Note: the PDK is modified. The flow below ran on IHP SG13G2 with a modified .lib file, in which the cells' delays, pin capacitances and power were randomly rescaled. The results are therefore not those of the original IHP SG13G2. The other PDK files (.lef, .gds, wire RC) are unchanged.

===== src/rtl/r32m_pkg.sv =====
// r32m_pkg: shared RV32M divider opcodes, FSM state type and iteration count.
package r32m_pkg;
    localparam logic [1:0] DIVC  = 2'd0;
    localparam logic [1:0] DIVUC = 2'd1;
    localparam logic [1:0] REMC  = 2'd2;
    localparam logic [1:0] REMUC = 2'd3;
    localparam int DIV_ITERS = 32;
    typedef enum logic [1:0] {IDLE, ITER, FIX, DONE} div_state_t;
endpackage


===== src/rtl/div_step_r32m.sv =====
// div_step_r32m: one combinational restoring-division step.
module div_step_r32m (
    input  logic [31:0] i_rem,
    input  logic [31:0] i_quo,
    input  logic [31:0] i_divisor,
    output logic [31:0] o_rem,
    output logic [31:0] o_quo
);
    logic [32:0] w_shift;
    logic        w_ge;
    always_comb begin
        w_shift = {i_rem, i_quo[31]};
        w_ge    = w_shift >= {1'b0, i_divisor};
        o_rem   = w_ge ? 32'(w_shift - {1'b0, i_divisor}) : w_shift[31:0];
        o_quo   = {i_quo[30:0], w_ge};
    end
endmodule


===== src/rtl/div_sequencer_r32m.sv =====
// div_sequencer_r32m: multi-cycle DIV/DIVU/REM/REMU controller with
// divide-by-zero and signed-overflow fast paths.
module div_sequencer_r32m
    import r32m_pkg::*;
#(
    parameter int dataW = 32
) (
    input  logic             clk,
    input  logic             nRst,
    input  logic             start,
    input  logic             flush,
    input  logic [1:0]       divCode,
    input  logic [dataW-1:0] DivD,
    input  logic [dataW-1:0] DivI,
    output logic             ready,
    output logic             busy,
    output logic             done,
    output logic [dataW-1:0] result
);
    div_state_t  r_state;
    logic [4:0]  r_cnt;
    logic [31:0] r_rem, r_quo, r_dvs;
    logic        r_is_rem, r_neg_q, r_neg_r;
    logic [31:0] w_rem, w_quo, w_mag_d, w_mag_i, w_fast;
    logic        w_acc, w_sgn, w_rem_op, w_dz, w_ovf;

    assign ready    = r_state == IDLE || r_state == DONE;
    assign busy     = r_state == ITER || r_state == FIX;
    assign done     = r_state == DONE;
    assign w_acc    = start && ready && !flush;
    assign w_sgn    = divCode == DIVC || divCode == REMC;
    assign w_rem_op = divCode == REMC || divCode == REMUC;
    // -0x8000_0000 wraps to itself, which is the correct unsigned magnitude
    assign w_mag_d  = (w_sgn && DivD[31]) ? -DivD : DivD;
    assign w_mag_i  = (w_sgn && DivI[31]) ? -DivI : DivI;
    assign w_dz     = DivI == '0;
    assign w_ovf    = w_sgn && DivD == 32'h8000_0000 && DivI == 32'hFFFF_FFFF;
    assign w_fast   = w_dz ? (w_rem_op ? DivD : 32'hFFFF_FFFF)
                           : (w_rem_op ? 32'h0 : 32'h8000_0000);

    div_step_r32m u_step (
        .i_rem     (r_rem),
        .i_quo     (r_quo),
        .i_divisor (r_dvs),
        .o_rem     (w_rem),
        .o_quo     (w_quo)
    );

    always_ff @(posedge clk or negedge nRst) begin
        if (!nRst) begin
            r_state  <= IDLE;
            r_cnt    <= '0;
            r_rem    <= '0;
            r_quo    <= '0;
            r_dvs    <= '0;
            r_is_rem <= 1'b0;
            r_neg_q  <= 1'b0;
            r_neg_r  <= 1'b0;
            result   <= '0;
        end else if (flush) begin
            r_state <= IDLE;
        end else if (w_acc) begin
            r_is_rem <= w_rem_op;
            r_neg_q  <= w_sgn && (DivD[31] ^ DivI[31]);
            r_neg_r  <= w_sgn && DivD[31];
            r_cnt    <= '0;
            r_rem    <= '0;
            r_quo    <= w_mag_d;
            r_dvs    <= w_mag_i;
            r_state  <= (w_dz || w_ovf) ? DONE : ITER;
            if (w_dz || w_ovf)
                result <= w_fast;
        end else if (r_state == ITER) begin
            r_rem   <= w_rem;
            r_quo   <= w_quo;
            r_cnt   <= r_cnt + 5'd1;
            r_state <= (r_cnt == 5'(DIV_ITERS - 1)) ? FIX : ITER;
        end else if (r_state == FIX) begin
            result  <= r_is_rem ? (r_neg_r ? -r_rem : r_rem) : (r_neg_q ? -r_quo : r_quo);
            r_state <= DONE;
        end else begin
            r_state <= IDLE;
        end
    end
endmodule


===== config.mk =====
export PLATFORM = ihp-sg13g2
export DESIGN_NAME = div_sequencer_r32m
export DESIGN_NICKNAME = d
export VERILOG_FILES = /design/src/rtl/r32m_pkg.sv /design/src/rtl/div_step_r32m.sv /design/src/rtl/div_sequencer_r32m.sv
export SDC_FILE = /design/constraint.sdc
export NUM_CORES = 1
export LEC_CHECK = 0
export ABC_AREA = 1
export BUFFER_PORTS_ARGS = -buffer_cell sg13g2_buf_2
export CAP_MARGIN = 15
export CORE_ASPECT_RATIO = 1.4
export CORE_UTILIZATION = 43
export CTS_CLUSTER_SIZE = 4
export DETAILED_ROUTE_END_ITERATION = 16
export LIB_FILES = /design/modified/sg13g2_stdcell_typ_1p20V_25C.lib
export PLACE_DENSITY_LB_ADDON = 0.1
export SYNTH_ARGS = -nofsm -noshare
export SYNTH_HDL_FRONTEND = slang
export SYNTH_SLANG_ARGS = --single-unit

===== constraint.sdc =====
create_clock -name clk -period 8.7 [get_ports clk]
set_clock_uncertainty 0.05 [all_clocks]
set_input_delay 0.87 -clock clk [delete_from_list [all_inputs] [get_ports clk]]
set_output_delay 0.87 -clock clk [all_outputs]
set_load 0.01 [all_outputs]

===== ihp-sg13g2_excerpts/config.mk =====
# From ihp-sg13g2/config.mk (excerpt)
# A value set with ?= is a default, which the design's own settings replace.
export DONT_USE_CELLS += \
sg13g2_lgcp_1 \
sg13g2_sighold \
sg13g2_slgcp_1 \
sg13g2_dfrbp_2
export MIN_ROUTING_LAYER    ?= Metal2
export MAX_ROUTING_LAYER    ?= Metal5

===== ihp-sg13g2_excerpts/tech.lef =====
# From ihp-sg13g2/lef/sg13g2_tech.lef (excerpt)
LAYER Metal1
  TYPE ROUTING ;
  DIRECTION HORIZONTAL ;
  PITCH 0.42 ;
  WIDTH 0.16 ;
END Metal1
LAYER Metal2
  TYPE ROUTING ;
  DIRECTION VERTICAL ;
  PITCH 0.48 ;
  WIDTH 0.20 ;
END Metal2
LAYER Metal3
  TYPE ROUTING ;
  DIRECTION HORIZONTAL ;
  PITCH 0.42 ;
  WIDTH 0.20 ;
END Metal3
LAYER Metal4
  TYPE ROUTING ;
  DIRECTION VERTICAL ;
  PITCH 0.48 ;
  WIDTH 0.20 ;
END Metal4
LAYER Metal5
  TYPE ROUTING ;
  DIRECTION HORIZONTAL ;
  PITCH 0.42 ;
  WIDTH 0.20 ;
END Metal5
# From ihp-sg13g2/lef/sg13g2_stdcell.lef (excerpt)
SITE CoreSite
  CLASS CORE ;
  SIZE 0.48 BY 3.78 ;
END CoreSite

===== ihp-sg13g2_excerpts/setRC.tcl =====
# From ihp-sg13g2/setRC.tcl (excerpt)
# Resistance in kohm and capacitance in pF, per um of wire. Final timing uses extracted values instead.
set_layer_rc -layer Metal2 -resistance 2.53519E-03 -capacitance 1.69121E-04
set_layer_rc -layer Metal3 -resistance 1.54329E-03 -capacitance 1.82832E-04
set_layer_rc -layer Metal4 -resistance 6.31424E-04 -capacitance 1.66454E-04
set_layer_rc -layer Metal5 -resistance 6.84051E-04 -capacitance 8.57431E-05
set_wire_rc -signal -resistance 2.07259E-03 -capacitance 1.73072E-04
set_wire_rc -clock -resistance 2.48603E-03 -capacitance 1.44812E-04

===== ihp-sg13g2_excerpts/modified/cells.lib =====
/* modified .lib (not the original values) */
/* Excerpt of the modified library that the flow read. It holds, for a selection of cell families,
   the type with the most instances after synthesis of the first run. Some cells of the worst setup
   path after synthesis of the first run are included. Some of that path's arcs have their delay
   table, with only the index points near the path's slews and loads. The other tables are samples,
   cut to their first index points. Other cells, attributes and tables are omitted. */
/* /design/modified/sg13g2_stdcell_typ_1p20V_25C.lib (modified) */
library (sg13g2_stdcell_typ_1p20V_25C) {
  delay_model : table_lookup;
  capacitive_load_unit (1,pf);
  leakage_power_unit : "1pW";
  time_unit : "1ns";
  voltage_unit : "1V";
  nom_voltage : 1.2;
  power_lut_template (POWER_7x7ds1) {
    variable_1 : input_transition_time;
    variable_2 : total_output_net_capacitance;
  }
  lu_table_template (TIMING_DELAY_7x7ds1) {
    variable_1 : input_net_transition;
    variable_2 : total_output_net_capacitance;
  }
  power_lut_template (passive_POWER_7x1ds1) {
    variable_1 : input_transition_time;
  }
  cell (sg13g2_a21oi_1) {
    area : 9.072;
    cell_leakage_power : 97.3055;
    pin (Y) {
      direction : "output";
      function : "!((A1*A2)+B1)";
      internal_power () {
        related_pin : "B1";
        rise_power (POWER_7x7ds1) {
          index_1 ("0.0186, 0.0966, 0.174");
          index_2 ("0.001, 0.0234, 0.039");
          values ( \
            "0.00284417, 0.00341164, 0.00335929", \
            "0.00276878, 0.00309601, 0.00315693", \
            "0.00296408, 0.00299893, 0.00307439" \
          );
        }
      }
    }
    pin (A1) {
      direction : "input";
      capacitance : 0.0030742;
    }
    pin (A2) {
      direction : "input";
      capacitance : 0.00311048;
    }
    pin (B1) {
      direction : "input";
      capacitance : 0.00293586;
    }
  }
  cell (sg13g2_a21oi_2) {
    area : 14.5152;
    pin (Y) {
      direction : "output";
      function : "!((A1*A2)+B1)";
      timing () {
        related_pin : "A1";
        timing_sense : negative_unate;
        timing_type : combinational;
        cell_rise (TIMING_DELAY_7x7ds1) {
          index_1 ("0.0186, 0.0966, 0.174");
          index_2 ("0.001, 0.0468");
          values ( \
            "0.0401278, 0.167809", \
            "0.06326, 0.198239", \
            "0.0754252, 0.22374" \
          );
        }
      }
    }
    pin (A1) {
      direction : "input";
      capacitance : 0.0059293;
    }
    pin (A2) {
      direction : "input";
      capacitance : 0.00620189;
    }
    pin (B1) {
      direction : "input";
      capacitance : 0.00575291;
    }
  }
  cell (sg13g2_and3_1) {
    area : 12.7008;
    cell_leakage_power : 99.7302;
    pin (X) {
      direction : "output";
      function : "(A*B*C)";
    }
    pin (A) {
      direction : "input";
      capacitance : 0.00223143;
    }
    pin (B) {
      direction : "input";
      capacitance : 0.00221268;
    }
    pin (C) {
      direction : "input";
      capacitance : 0.00221978;
    }
  }
  cell (sg13g2_and3_2) {
    area : 12.7008;
    pin (X) {
      direction : "output";
      function : "(A*B*C)";
      timing () {
        related_pin : "A";
        timing_sense : positive_unate;
        timing_type : combinational;
        cell_rise (TIMING_DELAY_7x7ds1) {
          index_1 ("0.0966, 0.174, 0.3294");
          index_2 ("0.001, 0.0468");
          values ( \
            "0.190692, 0.306713", \
            "0.226394, 0.344447", \
            "0.280951, 0.403878" \
          );
        }
      }
    }
    pin (A) {
      direction : "input";
      capacitance : 0.00224792;
    }
    pin (B) {
      direction : "input";
      capacitance : 0.00222108;
    }
    pin (C) {
      direction : "input";
      capacitance : 0.0022245;
    }
  }
  cell (sg13g2_buf_1) {
    area : 7.2576;
    cell_leakage_power : 52.9522;
    pin (X) {
      direction : "output";
      function : "A";
    }
    pin (A) {
      direction : "input";
      capacitance : 0.00178808;
    }
  }
  cell (sg13g2_buf_4) {
    area : 14.5152;
    pin (X) {
      direction : "output";
      function : "A";
      timing () {
        related_pin : "A";
        timing_sense : positive_unate;
        timing_type : combinational;
        cell_rise (TIMING_DELAY_7x7ds1) {
          index_1 ("0.0186, 0.0966");
          index_2 ("0.001, 0.0936, 0.156");
          values ( \
            "0.0758231, 0.156725, 0.203829", \
            "0.120441, 0.202609, 0.249467" \
          );
        }
      }
    }
    pin (A) {
      direction : "input";
      capacitance : 0.0029247;
    }
  }
  cell (sg13g2_dfrbpq_1) {
    area : 48.9888;
    cell_leakage_power : 204.206;
    pin (Q) {
      direction : "output";
      function : "IQ";
      timing () {
        related_pin : "CLK";
        timing_sense : non_unate;
        timing_type : rising_edge;
        cell_rise (TIMING_DELAY_7x7ds1) {
          index_1 ("0.0186, 0.0966, 0.174");
          index_2 ("0.001, 0.0234");
          values ( \
            "0.165691, 0.234849", \
            "0.205516, 0.275284", \
            "0.232725, 0.302365" \
          );
        }
      }
    }
    pin (CLK) {
      direction : "input";
      capacitance : 0.00276968;
      internal_power () {
        rise_power (passive_POWER_7x1ds1) {
          index_1 ("0.0186, 0.0966");
          values ( \
            "0.015576, 0.0150313" \
          );
        }
      }
    }
    pin (D) {
      direction : "input";
      capacitance : 0.00141962;
    }
    pin (RESET_B) {
      direction : "input";
      capacitance : 0.00508666;
    }
    ff (IQ,IQN) {
      clear : "RESET_B'";
      clocked_on : "CLK";
      next_state : "D";
    }
  }
  cell (sg13g2_inv_1) {
    area : 5.4432;
    cell_leakage_power : 52.9227;
    pin (Y) {
      direction : "output";
      function : "!(A)";
      timing () {
        related_pin : "A";
        timing_sense : negative_unate;
        timing_type : combinational;
        cell_rise (TIMING_DELAY_7x7ds1) {
          index_1 ("0.0186, 0.0966");
          index_2 ("0.001, 0.0234, 0.039");
          values ( \
            "0.0195365, 0.0806521, 0.12173", \
            "0.0378417, 0.12101, 0.163725" \
          );
        }
      }
    }
    pin (A) {
      direction : "input";
      capacitance : 0.00278143;
    }
  }
  cell (sg13g2_nand2_1) {
    area : 7.2576;
    cell_leakage_power : 53.6221;
    pin (Y) {
      direction : "output";
      function : "!(A*B)";
      timing () {
        related_pin : "A";
        timing_sense : negative_unate;
        timing_type : combinational;
        cell_fall (TIMING_DELAY_7x7ds1) {
          index_1 ("0.0186, 0.0966, 0.174");
          index_2 ("0.001, 0.0234, 0.039");
          values ( \
            "0.0358777, 0.147729, 0.223581", \
            "0.0629881, 0.197063, 0.273911", \
            "0.0782695, 0.239426, 0.321526" \
          );
        }
      }
    }
    pin (A) {
      direction : "input";
      capacitance : 0.00343426;
    }
    pin (B) {
      direction : "input";
      capacitance : 0.00354396;
    }
  }
  cell (sg13g2_nor2_1) {
    area : 7.2576;
    cell_leakage_power : 39.8033;
    pin (Y) {
      direction : "output";
      function : "!(A+B)";
      internal_power () {
        related_pin : "B";
        rise_power (POWER_7x7ds1) {
          index_1 ("0.0186, 0.0966, 0.174");
          index_2 ("0.001, 0.0234, 0.039");
          values ( \
            "0.00339231, 0.0040268, 0.00403061", \
            "0.00326562, 0.00364214, 0.00369608", \
            "0.00349964, 0.00360855, 0.00363746" \
          );
        }
      }
    }
    pin (A) {
      direction : "input";
      capacitance : 0.00264539;
    }
    pin (B) {
      direction : "input";
      capacitance : 0.00253958;
    }
  }
  cell (sg13g2_nor3_2) {
    area : 16.3296;
    pin (Y) {
      direction : "output";
      function : "!(A+B+C)";
      timing () {
        related_pin : "A";
        timing_sense : negative_unate;
        timing_type : combinational;
        cell_rise (TIMING_DELAY_7x7ds1) {
          index_1 ("0.0186, 0.0966");
          index_2 ("0.001, 0.0468");
          values ( \
            "0.064933, 0.255297", \
            "0.0882481, 0.28074" \
          );
        }
      }
    }
    pin (A) {
      direction : "input";
      capacitance : 0.00501093;
    }
    pin (B) {
      direction : "input";
      capacitance : 0.00500407;
    }
    pin (C) {
      direction : "input";
      capacitance : 0.00484751;
    }
  }
  cell (sg13g2_o21ai_1) {
    area : 9.072;
    cell_leakage_power : 50.656;
    pin (Y) {
      direction : "output";
      function : "!((A1+A2)*B1)";
      timing () {
        related_pin : "A1";
        timing_sense : negative_unate;
        timing_type : combinational;
        cell_rise (TIMING_DELAY_7x7ds1) {
          index_1 ("0.0186, 0.0966");
          index_2 ("0.001, 0.0234");
          values ( \
            "0.107615, 0.360039", \
            "0.153511, 0.412212" \
          );
        }
      }
    }
    pin (A1) {
      direction : "input";
      capacitance : 0.00266352;
    }
    pin (A2) {
      direction : "input";
      capacitance : 0.00263907;
    }
    pin (B1) {
      direction : "input";
      capacitance : 0.00253561;
    }
  }
  cell (sg13g2_or2_1) {
    area : 9.072;
    cell_leakage_power : 88.4691;
    pin (X) {
      direction : "output";
      function : "(A+B)";
      timing () {
        related_pin : "A";
        timing_sense : positive_unate;
        timing_type : combinational;
        cell_rise (TIMING_DELAY_7x7ds1) {
          index_1 ("0.0186, 0.0966");
          index_2 ("0.001, 0.0234, 0.039");
          values ( \
            "0.0563667, 0.122341, 0.165774", \
            "0.0935304, 0.160028, 0.203514" \
          );
        }
      }
    }
    pin (A) {
      direction : "input";
      capacitance : 0.00271563;
    }
    pin (B) {
      direction : "input";
      capacitance : 0.00252683;
    }
  }
  cell (sg13g2_xnor2_1) {
    area : 14.5152;
    cell_leakage_power : 83.7498;
    pin (Y) {
      direction : "output";
      function : "!(A^B)";
      timing () {
        related_pin : "A";
        timing_sense : non_unate;
        timing_type : combinational;
        cell_rise (TIMING_DELAY_7x7ds1) {
          index_1 ("0.0186, 0.0966, 0.174");
          index_2 ("0.001, 0.0234");
          values ( \
            "0.056028, 0.192007", \
            "0.0843959, 0.22514", \
            "0.102019, 0.253758" \
          );
        }
      }
    }
    pin (A) {
      direction : "input";
      capacitance : 0.00618397;
    }
    pin (B) {
      direction : "input";
      capacitance : 0.00559714;
    }
  }
}

The following results are with the modified .lib, not the original.
# The excerpt's cells in the synthesized netlist of the first run
# synth_cell_usage
cell_type,count,total_area_um2
nor2_1,368,2670.8
a21oi_1,270,2449.4
inv_1,205,1115.9
dfrbpq_1,138,6760.5
xnor2_1,90,1306.4
buf_1,74,537.1
nand2_1,64,464.5
a21oi_2,15,217.7
nor3_2,9,147.0
and3_1,9,114.3
o21ai_1,5,45.4
buf_4,3,43.5
and3_2,2,25.4
or2_1,1,9.1
types not in the excerpt (22),404,4627.1
all cells,1657,20534.0

# Cell delays on the worst setup path before layout of the first run
# OpenSTA, ideal clock, no wires.
# synth_launch
path_type,input-to-reg
port_arrival_ns,0.8700
# synth_arcs
cell_type,arc,edges,in_slew_ns,fanout,load_cap_pF,arc_delay_ns,out_arrival_ns
nor3_2,A to Y,fall to rise,0.0000,3,0.0091,0.0930,0.9630
nand3_1,A to Y,rise to fall,0.0855,3,0.0091,0.1409,1.1040
nor4_2,D to Y,fall to rise,0.1267,3,0.0079,0.1265,1.2305
and3_2,A to X,rise to rise,0.1289,3,0.0091,0.2264,1.4568
nand2_1,A to Y,rise to fall,0.0623,2,0.0071,0.0851,1.5419
nor4_2,D to Y,fall to rise,0.0706,3,0.0124,0.1375,1.6794
nand2_2,A to Y,rise to fall,0.1562,2,0.0071,0.0910,1.7704
nor4_2,D to Y,fall to rise,0.0673,3,0.0091,0.1180,1.8884
nand2_1,A to Y,rise to fall,0.1315,2,0.0071,0.1099,1.9983
nor4_2,D to Y,fall to rise,0.0846,3,0.0079,0.1160,2.1144
and3_2,A to X,rise to rise,0.1239,3,0.0091,0.2240,2.3384
nand2_1,A to Y,rise to fall,0.0620,2,0.0071,0.0850,2.4233
nor4_2,D to Y,fall to rise,0.0705,3,0.0091,0.1189,2.5423
nand2_1,A to Y,rise to fall,0.1318,1,0.0025,0.0796,2.6219
nor2_1,B to Y,fall to rise,0.0565,2,0.0061,0.0725,2.6943
nand3_1,A to Y,rise to fall,0.0694,2,0.0057,0.1081,2.8024
inv_1,A to Y,fall to rise,0.0940,1,0.0030,0.0448,2.8472
a21oi_1,A1 to Y,rise to fall,0.0344,2,0.0087,0.0742,2.9214
a21oi_2,A1 to Y,fall to rise,0.0676,1,0.0137,0.0913,3.0127
buf_16,A to X,rise to rise,0.0810,10,0.0615,0.1051,3.1178
buf_4,A to X,rise to rise,0.0340,10,0.0559,0.1328,3.2506
a21oi_1,A1 to Y,rise to fall,0.0766,1,0.0014,0.0594,3.3100
# synth_capture
t_arrival_ns,3.3100
required_time_ns,8.5184
setup_slack_ns,5.2085

The following results are with the modified .lib, not the original.
==> metrics.yaml, run 1 <==
status: "complete, but fails checks"
violations: "fanout limit"
critPathLaunchType: "input pin"
final_common_cell: "nor2_1"
power_frac_seq_pct: 47.9
rr_worst_depth: 38
synth-seq-area-share_pct: 32.92
power_density_mw_per_mm2: 160.8
first_global_vias: 10650
synth_cell_types: 36
min_period_ns: 4.764
rsz0062_at_grt: "false"
final_cell_mix: "368 x nor2_1, 270 x a21oi_1, 205 x inv_1"
viasPerCell: 5.673
hold_class: "flop to flop"
place_hpwl_um: 33590
wl_metal3_um: 18370
min_period_over_period_pct: 54.76
yosysWarnings: 1
die_w_um: 219.7
relSlewSlack_pct: 84.57
antenna_found_initial: 0
syn_avg_cell_area_um2: 12.39
drcViolationCount: 0
synth_nets: 1727
vias: 10370
p_comb_share_pct: 31.8
p_leak_nw: 830.8
grt_usage_pct: 8.543
seqCellArea_mm2: 0.006760
drt_iter0_drc: 429
worstMarginPinSlew_ns: 0.3869
fin_area_mm2: 0.02254
syn_to_final_growth_pct: 9.746
path_class: "input pin to flop"
htree_levels: 5
clk_pin_slew_ns: 0.02
cp-endpoint: "result[8]"
wl_um: 40820
grt_overflow: 0
syn_inst: 1657
cts_tree: "built"
reg2reg_slack_ns: 5.13
wl_metal2_um: 21630
internal_power_mw: 2.708
place_area_mm2: 0.02089
final_nets: 1890
finish.utilization_pct: 47.57
maxCapViolations: 0
critPathLaunch: "DivD[2]"
place_congestion: 0.4994
worst-endpoint-arrival_ns: 4.95
timing.rr.start: "r_rem[0]"
slew_viol_final: 0
tns_ns: 0
post_cts_resize_count: 0
multi_input_area_mm2: 0.01110
postCtsSetupBuffers: 0
taps: 0
clkPwrFrac_pct: 20.2
numCtsBuffers: 49
fillers: 3007
peakVddDrop_mv: 1.410
ys_seq_elements: 138
postCtsHoldBufs: 0
fin_ws_ns: 3.936
maxUsedRoutingLayer: "Metal5"
cp_data_required_time_ns: 8.89
drv_fanout: 1
ioPinCount: 105
netSwitchingPower_mw: 0.9162
place_ws_ns: 3.540
grt_pass1_wl_um: 65630
routedWlPerCell_um: 22.33
initial_core_util_pct: 43.34
synthesis.area_mm2: 0.02054
die_area_mm2: 0.06450
insertion_delay_ns: 0.37
hold_viol: 0
clock_path_buffers: 3
ys.flop_type: "dfrbpq_1"
setup_viol: 0
core_area_mm2: 0.04738
io_buffers: 104
worstReg2RegEnd: "r_rem[8]"
drive_above_1_share_pct: 13.51
grt_max_degree: 17
antenna_cells: 0
wl_metal4_um: 794
cts.sinks: 138
cts_root_buf: "buf_8"
swShare_pct: 25.28
setup.worst_path.end_class: "flop"
dr.pass1.iters: 5
ant_nets: 0
rows: 68
fmax_mhz: 209.9
die_h_um: 293.6
cp_max_fo: 8
==> per-stage QoR <==
| step | hold WS [ns] | instances | total power [mW] |
|---|---|---|---|
| 5_1_grt | 0.2659 | 1828 | 3.846 |
| 2_1_floorplan | 0.2353 | 1657 | 2.684 |
| 4_1_cts | 0.2558 | 1828 | 3.650 |
| 6_report | 0.2512 | 1828 | 3.625 |
| 3_5_place_dp | 0.2451 | 1769 | 2.909 |
| 3_3_place_gp | 0.2451 | 1769 | 2.897 |
==> per-layer routing <==
metal   vias up  track usage [%]
Metal4        2          0.02725
Metal5        -                0
Metal2     4504            21.10
Metal3      124            13.76
Metal1     5741                -
==> critical path: stages <==
cell	delay (ns)
buf_2	0.08
nor3_2	0.13
nand3_1	0.27
nor4_2	0.17
and3_2	0.26
nand2_1	0.10
nor4_2	0.17
nand2_2	0.10
nor4_2	0.16
nand2_1	0.14
nor4_2	0.14
and3_2	0.26
nand2_1	0.12
nor4_2	0.15
nand2_1	0.09
nor2_1	0.09
nand3_1	0.15
inv_1	0.06
a21oi_1	0.09
a21oi_2	0.16
buf_1	0.19
buf_1	0.16
buf_1	0.21
buf_1	0.19
buf_1	0.16
buf_1	0.17
nor2_1	0.06
a21oi_1	0.06
==> power groups by stage <==
stage / Combinational, mW / Clock (mW) / Sequential [mW]
2_1_floorplan: 1.00 / 0 / 1.68
3_3_place_gp: 1.15 / 0 / 1.75
4_1_cts: 1.16 / 0.742 / 1.74
6_report: 1.15 / 0.733 / 1.74
5_1_grt: 1.30 / 0.777 / 1.77
3_5_place_dp: 1.16 / 0 / 1.75
==> layout make-up <==
cell class / count / area share (%)
clock buffer: 59 / 7.318
timing repair buffer: 228 / 8.180
sequential: 138 / 30.00
inverter: 213 / 5.257
multi-input combinational: 1190 / 49.25
==> sequential cells by signal, summed over array words and instances, names as in the netlist <==
name,flops
r_dvs,32
r_quo,32
r_rem,32
result,32
r_cnt,5
r_state,2
r_is_rem,1
r_neg_q,1
r_neg_r,1
==> synthesized netlist by cell type (all sizes together) (3+ instances only) <==
cell type	n	area share, %
a21oi	285	13
a221oi	3	0.21
a22oi	37	2.0
and2	7	0.31
and3	11	0.68
buf	115	7.2
dfrbpq	138	33
inv	213	5.8
nand2	81	3.2
nand2b	20	0.88
nand3	8	0.35
nand4	8	0.42
nor2	388	14
nor2b	78	3.5
nor3	135	6.3
nor4	14	1.3
o21ai	5	0.22
xnor2	90	6.4
xor2	17	1.2
==> how the worst min path moves through the flow <==
| stage | cells past startpoint | to | from |
|---|---|---|---|
| 6_report | 2 | result[4] | result[4] |
| 5_1_grt | 2 | result[21] | result[21] |
| 4_1_cts | 2 | result[29] | result[29] |
| 3_5_place_dp | 2 | result[22] | result[22] |
| 3_3_place_gp | 2 | result[22] | result[22] |
| 2_1_floorplan | 2 | r_dvs[10] | r_dvs[10] |
==> logic make-up after synthesis <==
kind of cell           synth area share (%)
AND/OR/NAND/NOR                       31.04
AO/OA/AOI/OAI                         15.44
buffers and inverters                 13.03
flip-flops                            32.92
XOR/XNOR                              7.564
Power figures use the tool's default switching activity.
==> run 2: changes to the inputs <==
clock period = 4.2 ns   (was 8.7 ns; I/O delays follow)
The following results are with the modified .lib, not the original.
==> metrics.yaml, run 2 (synthesized netlist as in run 1, its figures left out) <==
total_power_mw: 7.522
post_cts_resize_count: 0
htree_levels: 5
power_density_mw_per_mm2: 332.7
cts.sinks: 138
place_area_mm2: 0.02096
path_class: "flop to flop"
place_congestion: 0.4934
numCtsBuffers: 49
rows: 68
tns_ns: 0
grt_overflow: 0
grt_usage_pct: 8.584
viasPerCell: 5.704
place_hpwl_um: 33540
drv_fanout: 1
antenna_found_initial: 0
hold_class: "input pin to flop"
cpMostUsedCell: "nor2b_1"
relSlewSlack_pct: 84.20
final_common_cell: "nor2_1"
drcViolationCount: 0
dr.pass1.iters: 5
routedWlPerCell_um: 22.37
violations: "fanout limit"
timing.rr.start: "r_rem[0]"
status: "complete, but fails checks"
setup.worst_path.end_class: "flop"
slew_viol_final: 0
critPathBufInv: 3
worstMarginPinSlew_ns: 0.3961
setup_viol: 0
min_from: "DivI[0]"
whs_ns: 0.2313
maxCapViolations: 0
ant_nets: 0
die_w_um: 219.7
drt_iter0_drc: 391
grt_max_degree: 17
fin_area_mm2: 0.02261
io_buffers: 104
cts_tree: "built"
cp_data_required_time_ns: 4.39
hold_viol: 0
reg2reg_slack_ns: 0.56
rr_worst_depth: 38
ioPinCount: 105
wl_um: 41100
fmax_mhz: 274.6
critPathSlowestCell: "nor2_1"
final_cell_mix: "368 x nor2_1, 270 x a21oi_1, 205 x inv_1"
min_period_ns: 3.642
cp_top_family: "simple AND/OR/NAND/NOR gates"
postCtsHoldBufs: 0
peakVddDrop_mv: 7.121
worst-endpoint-arrival_ns: 3.83
syn_to_final_growth_pct: 10.11
die_area_mm2: 0.06450
core_area_mm2: 0.04738
initial_core_util_pct: 43.34
fin_ws_ns: 0.5583
insertion_delay_ns: 0.37
cp_max_fo: 8
taps: 0
first_global_vias: 10700
grt_pass1_wl_um: 65820
vias: 10480
final_nets: 1899
critPathLaunchType: "flop"
antenna_cells: 0
max_stage_delay_ns: 0.34
min_path_cells: 3
clk_pin_slew_ns: 0.03
p_leak_nw: 823.7
min_period_over_period_pct: 86.71
postCtsSetupBuffers: 0
worstReg2RegEnd: "r_rem[22]"
whs_endpoint: "r_dvs[0]"
clock_path_buffers: 3
drive_above_1_share_pct: 13.72
rsz0062_at_grt: "false"
die_h_um: 293.6
place_ws_ns: 0.2518
cts_root_buf: "buf_8"
==> run 2: layer usage <==
metal,up-vias,global-route usage [%],wire (um)
Metal4,2,0,592
Metal1,5756,-,-
Metal3,122,13.98,18500
Metal5,-,0,3
Metal2,4599,21.04,22000
==> run 2: through the flow <==
step,util [%],cells
6_report,47.73,1837
5_1_grt,47.73,1837
4_1_cts,47.73,1837
3_5_place_dp,44.24,1778
3_3_place_gp,44.24,1778
2_1_floorplan,-,1657
==> run 2: cell type report <==
cell class | count | area [um^2]
fill | 3050 | 24770
multi-input combinational | 1190 | 11100
sequential | 138 | 6760
timing repair buffer | 237 | 1918
clock buffer | 59 | 1649
inverter | 213 | 1185
==> run 2: power breakdown <==
group / internal [mW] / switching (mW) / total (mW)
clock: 1.08 / 0.449 / 1.53
combinational: 1.22 / 1.18 / 2.40
sequential: 3.32 / 0.282 / 3.60
total: 5.61 / 1.91 / 7.52
==> run 2: worst max path at each step <==
stage / cells after the start / end / from
floorplan: 22 / result[16] / DivD[2]
global placement: 24 / result[15] / DivD[2]
detailed placement: 24 / result[15] / DivD[2]
CTS: 38 / r_rem[22] / r_quo[31]
global route: 38 / r_rem[20] / r_rem[0]
finish: 38 / r_rem[22] / r_rem[0]
==> run 2: worst min-delay path: stages <==
cell and delay, ns:
buf_2 0.08, inv_1 0.06, a21oi_1 0.05
==> run 3: changes to the inputs <==
==> constraint.sdc (replaced) <==
create_clock -name clk -period 4.4 [get_ports clk]
set_clock_uncertainty 0.05 [all_clocks]
set_input_delay 0.44 -clock clk [delete_from_list [all_inputs] [get_ports clk]]
set_output_delay 0.44 -clock clk [all_outputs]
set_load 0.05 [all_outputs]
The following results are with the modified .lib, not the original.
==> metrics.yaml, run 3 (synthesized netlist as in run 1, its figures left out) <==
wl_metal3_um: 18390
die_w_um: 219.7
dp.cells: 1776
grt_pass1_wl_um: 64800
clock_path_buffers: 3
antenna_found_initial: 0
antenna_cells: 0
cts.sinks: 138
hold_viol: 0
postCtsHoldBufs: 0
grt_overflow: 0
die_area_mm2: 0.06450
status: "complete, but fails checks"
internal_power_mw: 5.361
io_buffers: 104
p_leak_nw: 829.5
cp_max_fo: 8
max_stage_delay_ns: 0.30
rsz0062_at_grt: "false"
slew_viol_final: 0
grt_max_degree: 17
post_cts_resize_count: 0
cts_root_buf: "buf_8"
viasPerCell: 5.675
wl_metal4_um: 541
power_frac_seq_pct: 46.7
tns_ns: 0
wl_metal2_um: 21830
setup_viol: 0
min_path_cells: 3
vias: 10410
place_hpwl_um: 33470
ioPinCount: 105
path_class: "flop to flop"
fin_area_mm2: 0.02259
critPathLaunchType: "flop"
min_period_over_period_pct: 80.94
setup.worst_path.end_class: "flop"
min_period_ns: 3.562
hold_class: "input pin to flop"
drive_above_1_share_pct: 13.62
power_density_mw_per_mm2: 325.4
insertion_delay_ns: 0.37
reg2reg_slack_ns: 0.84
core_area_mm2: 0.04738
htree_levels: 5
numCtsBuffers: 49
syn_to_final_growth_pct: 10.02
first_global_vias: 10640
cts_tree: "built"
postCtsSetupBuffers: 0
worstMarginPinSlew_ns: 0.3475
peakVddDrop_mv: 3.661
swShare_pct: 27.08
critPathSlowestCell: "nor2_1"
final_nets: 1897
netSwitchingPower_mw: 1.991
clk_pin_slew_ns: 0.03
taps: 0
initial_core_util_pct: 43.34
routedWlPerCell_um: 22.22
drv_fanout: 1
final_common_cell: "nor2_1"
worst-endpoint-arrival_ns: 3.75
final_cell_mix: "368 x nor2_1, 270 x a21oi_1, 205 x inv_1"
p_comb_share_pct: 33.6
rr_worst_depth: 38
dr.pass1.iters: 7
die_h_um: 293.6
rows: 68
place_area_mm2: 0.02094
relSlewSlack_pct: 86.14
clkPwrFrac_pct: 19.7
drt_iter0_drc: 500
final_cells: 1835
ant_nets: 0
drcViolationCount: 0
maxCapViolations: 0
cp_data_required_time_ns: 4.58
place_congestion: 0.4953
cpMostUsedCell: "nor2b_1"
fmax_mhz: 280.8
wl_um: 40770
violations: "fanout limit"
grt_usage_pct: 8.470
## run 3: changes by cell type in the layout (fill, tap and decap cells not counted)
cell,delta
buf_2,-2
## run 3: routing by layer
metal	global-route usage [%]	part of all wire [%]	up-vias
Metal1	-	-	5747
Metal2	20.58	54	4553
Metal3	13.93	45	112
Metal4	0	1.3	2
Metal5	0	0.0098	-
## run 3: final cells by class
type	instances	area, um^2
fillers	2997	24780
multi-input cells	1190	11100
flip-flops and latches	138	6760
repair buffers	235	1900
clock buffers	59	1649
inverters	213	1185
## run 3: worst paths after layout
check	startpoint	endpoint
setup / recovery	r_rem[0]	r_rem[16]
hold / removal	DivI[0]	r_dvs[0]
setup reg to reg	r_rem[0]	r_rem[16]
hold reg to reg	result[30]	result[30]
max in group asynchronous	nRst	r_rem[9]
min in group asynchronous	nRst	result[29]
## run 3: critical path, delay by kind of cell, from the launching register on
family | cells | cell delay, ns
simple gates | 33 | 2.49
buf+inv | 3 | 0.48
flops | 1 | 0.22
compound gates | 2 | 0.20
## run 3: through the flow
step / hold WS [ns] / power [mW] / util [%] / setup WS (ns)
2_1_floorplan: 0.2353 / 5.484 / - / 1.338
3_3_place_gp: 0.2452 / 5.912 / 44.21 / 0.5569
3_5_place_dp: 0.2470 / 5.931 / 44.21 / 0.4723
4_1_cts: 0.2287 / 7.399 / 47.69 / 0.7531
5_1_grt: 0.2327 / 7.772 / 47.69 / 0.2576
6_report: 0.2444 / 7.353 / 47.69 / 0.8385
## run 3: power by group through the flow
stage          registers (mW)  logic [mW]  clock network [mW]
2_1_floorplan            3.50        1.99                   0
3_3_place_gp             3.46        2.45                   0
3_5_place_dp             3.46        2.47                   0
4_1_cts                  3.45        2.48                1.47
5_1_grt                  3.49        2.75                1.53
6_report                 3.43        2.47                1.45
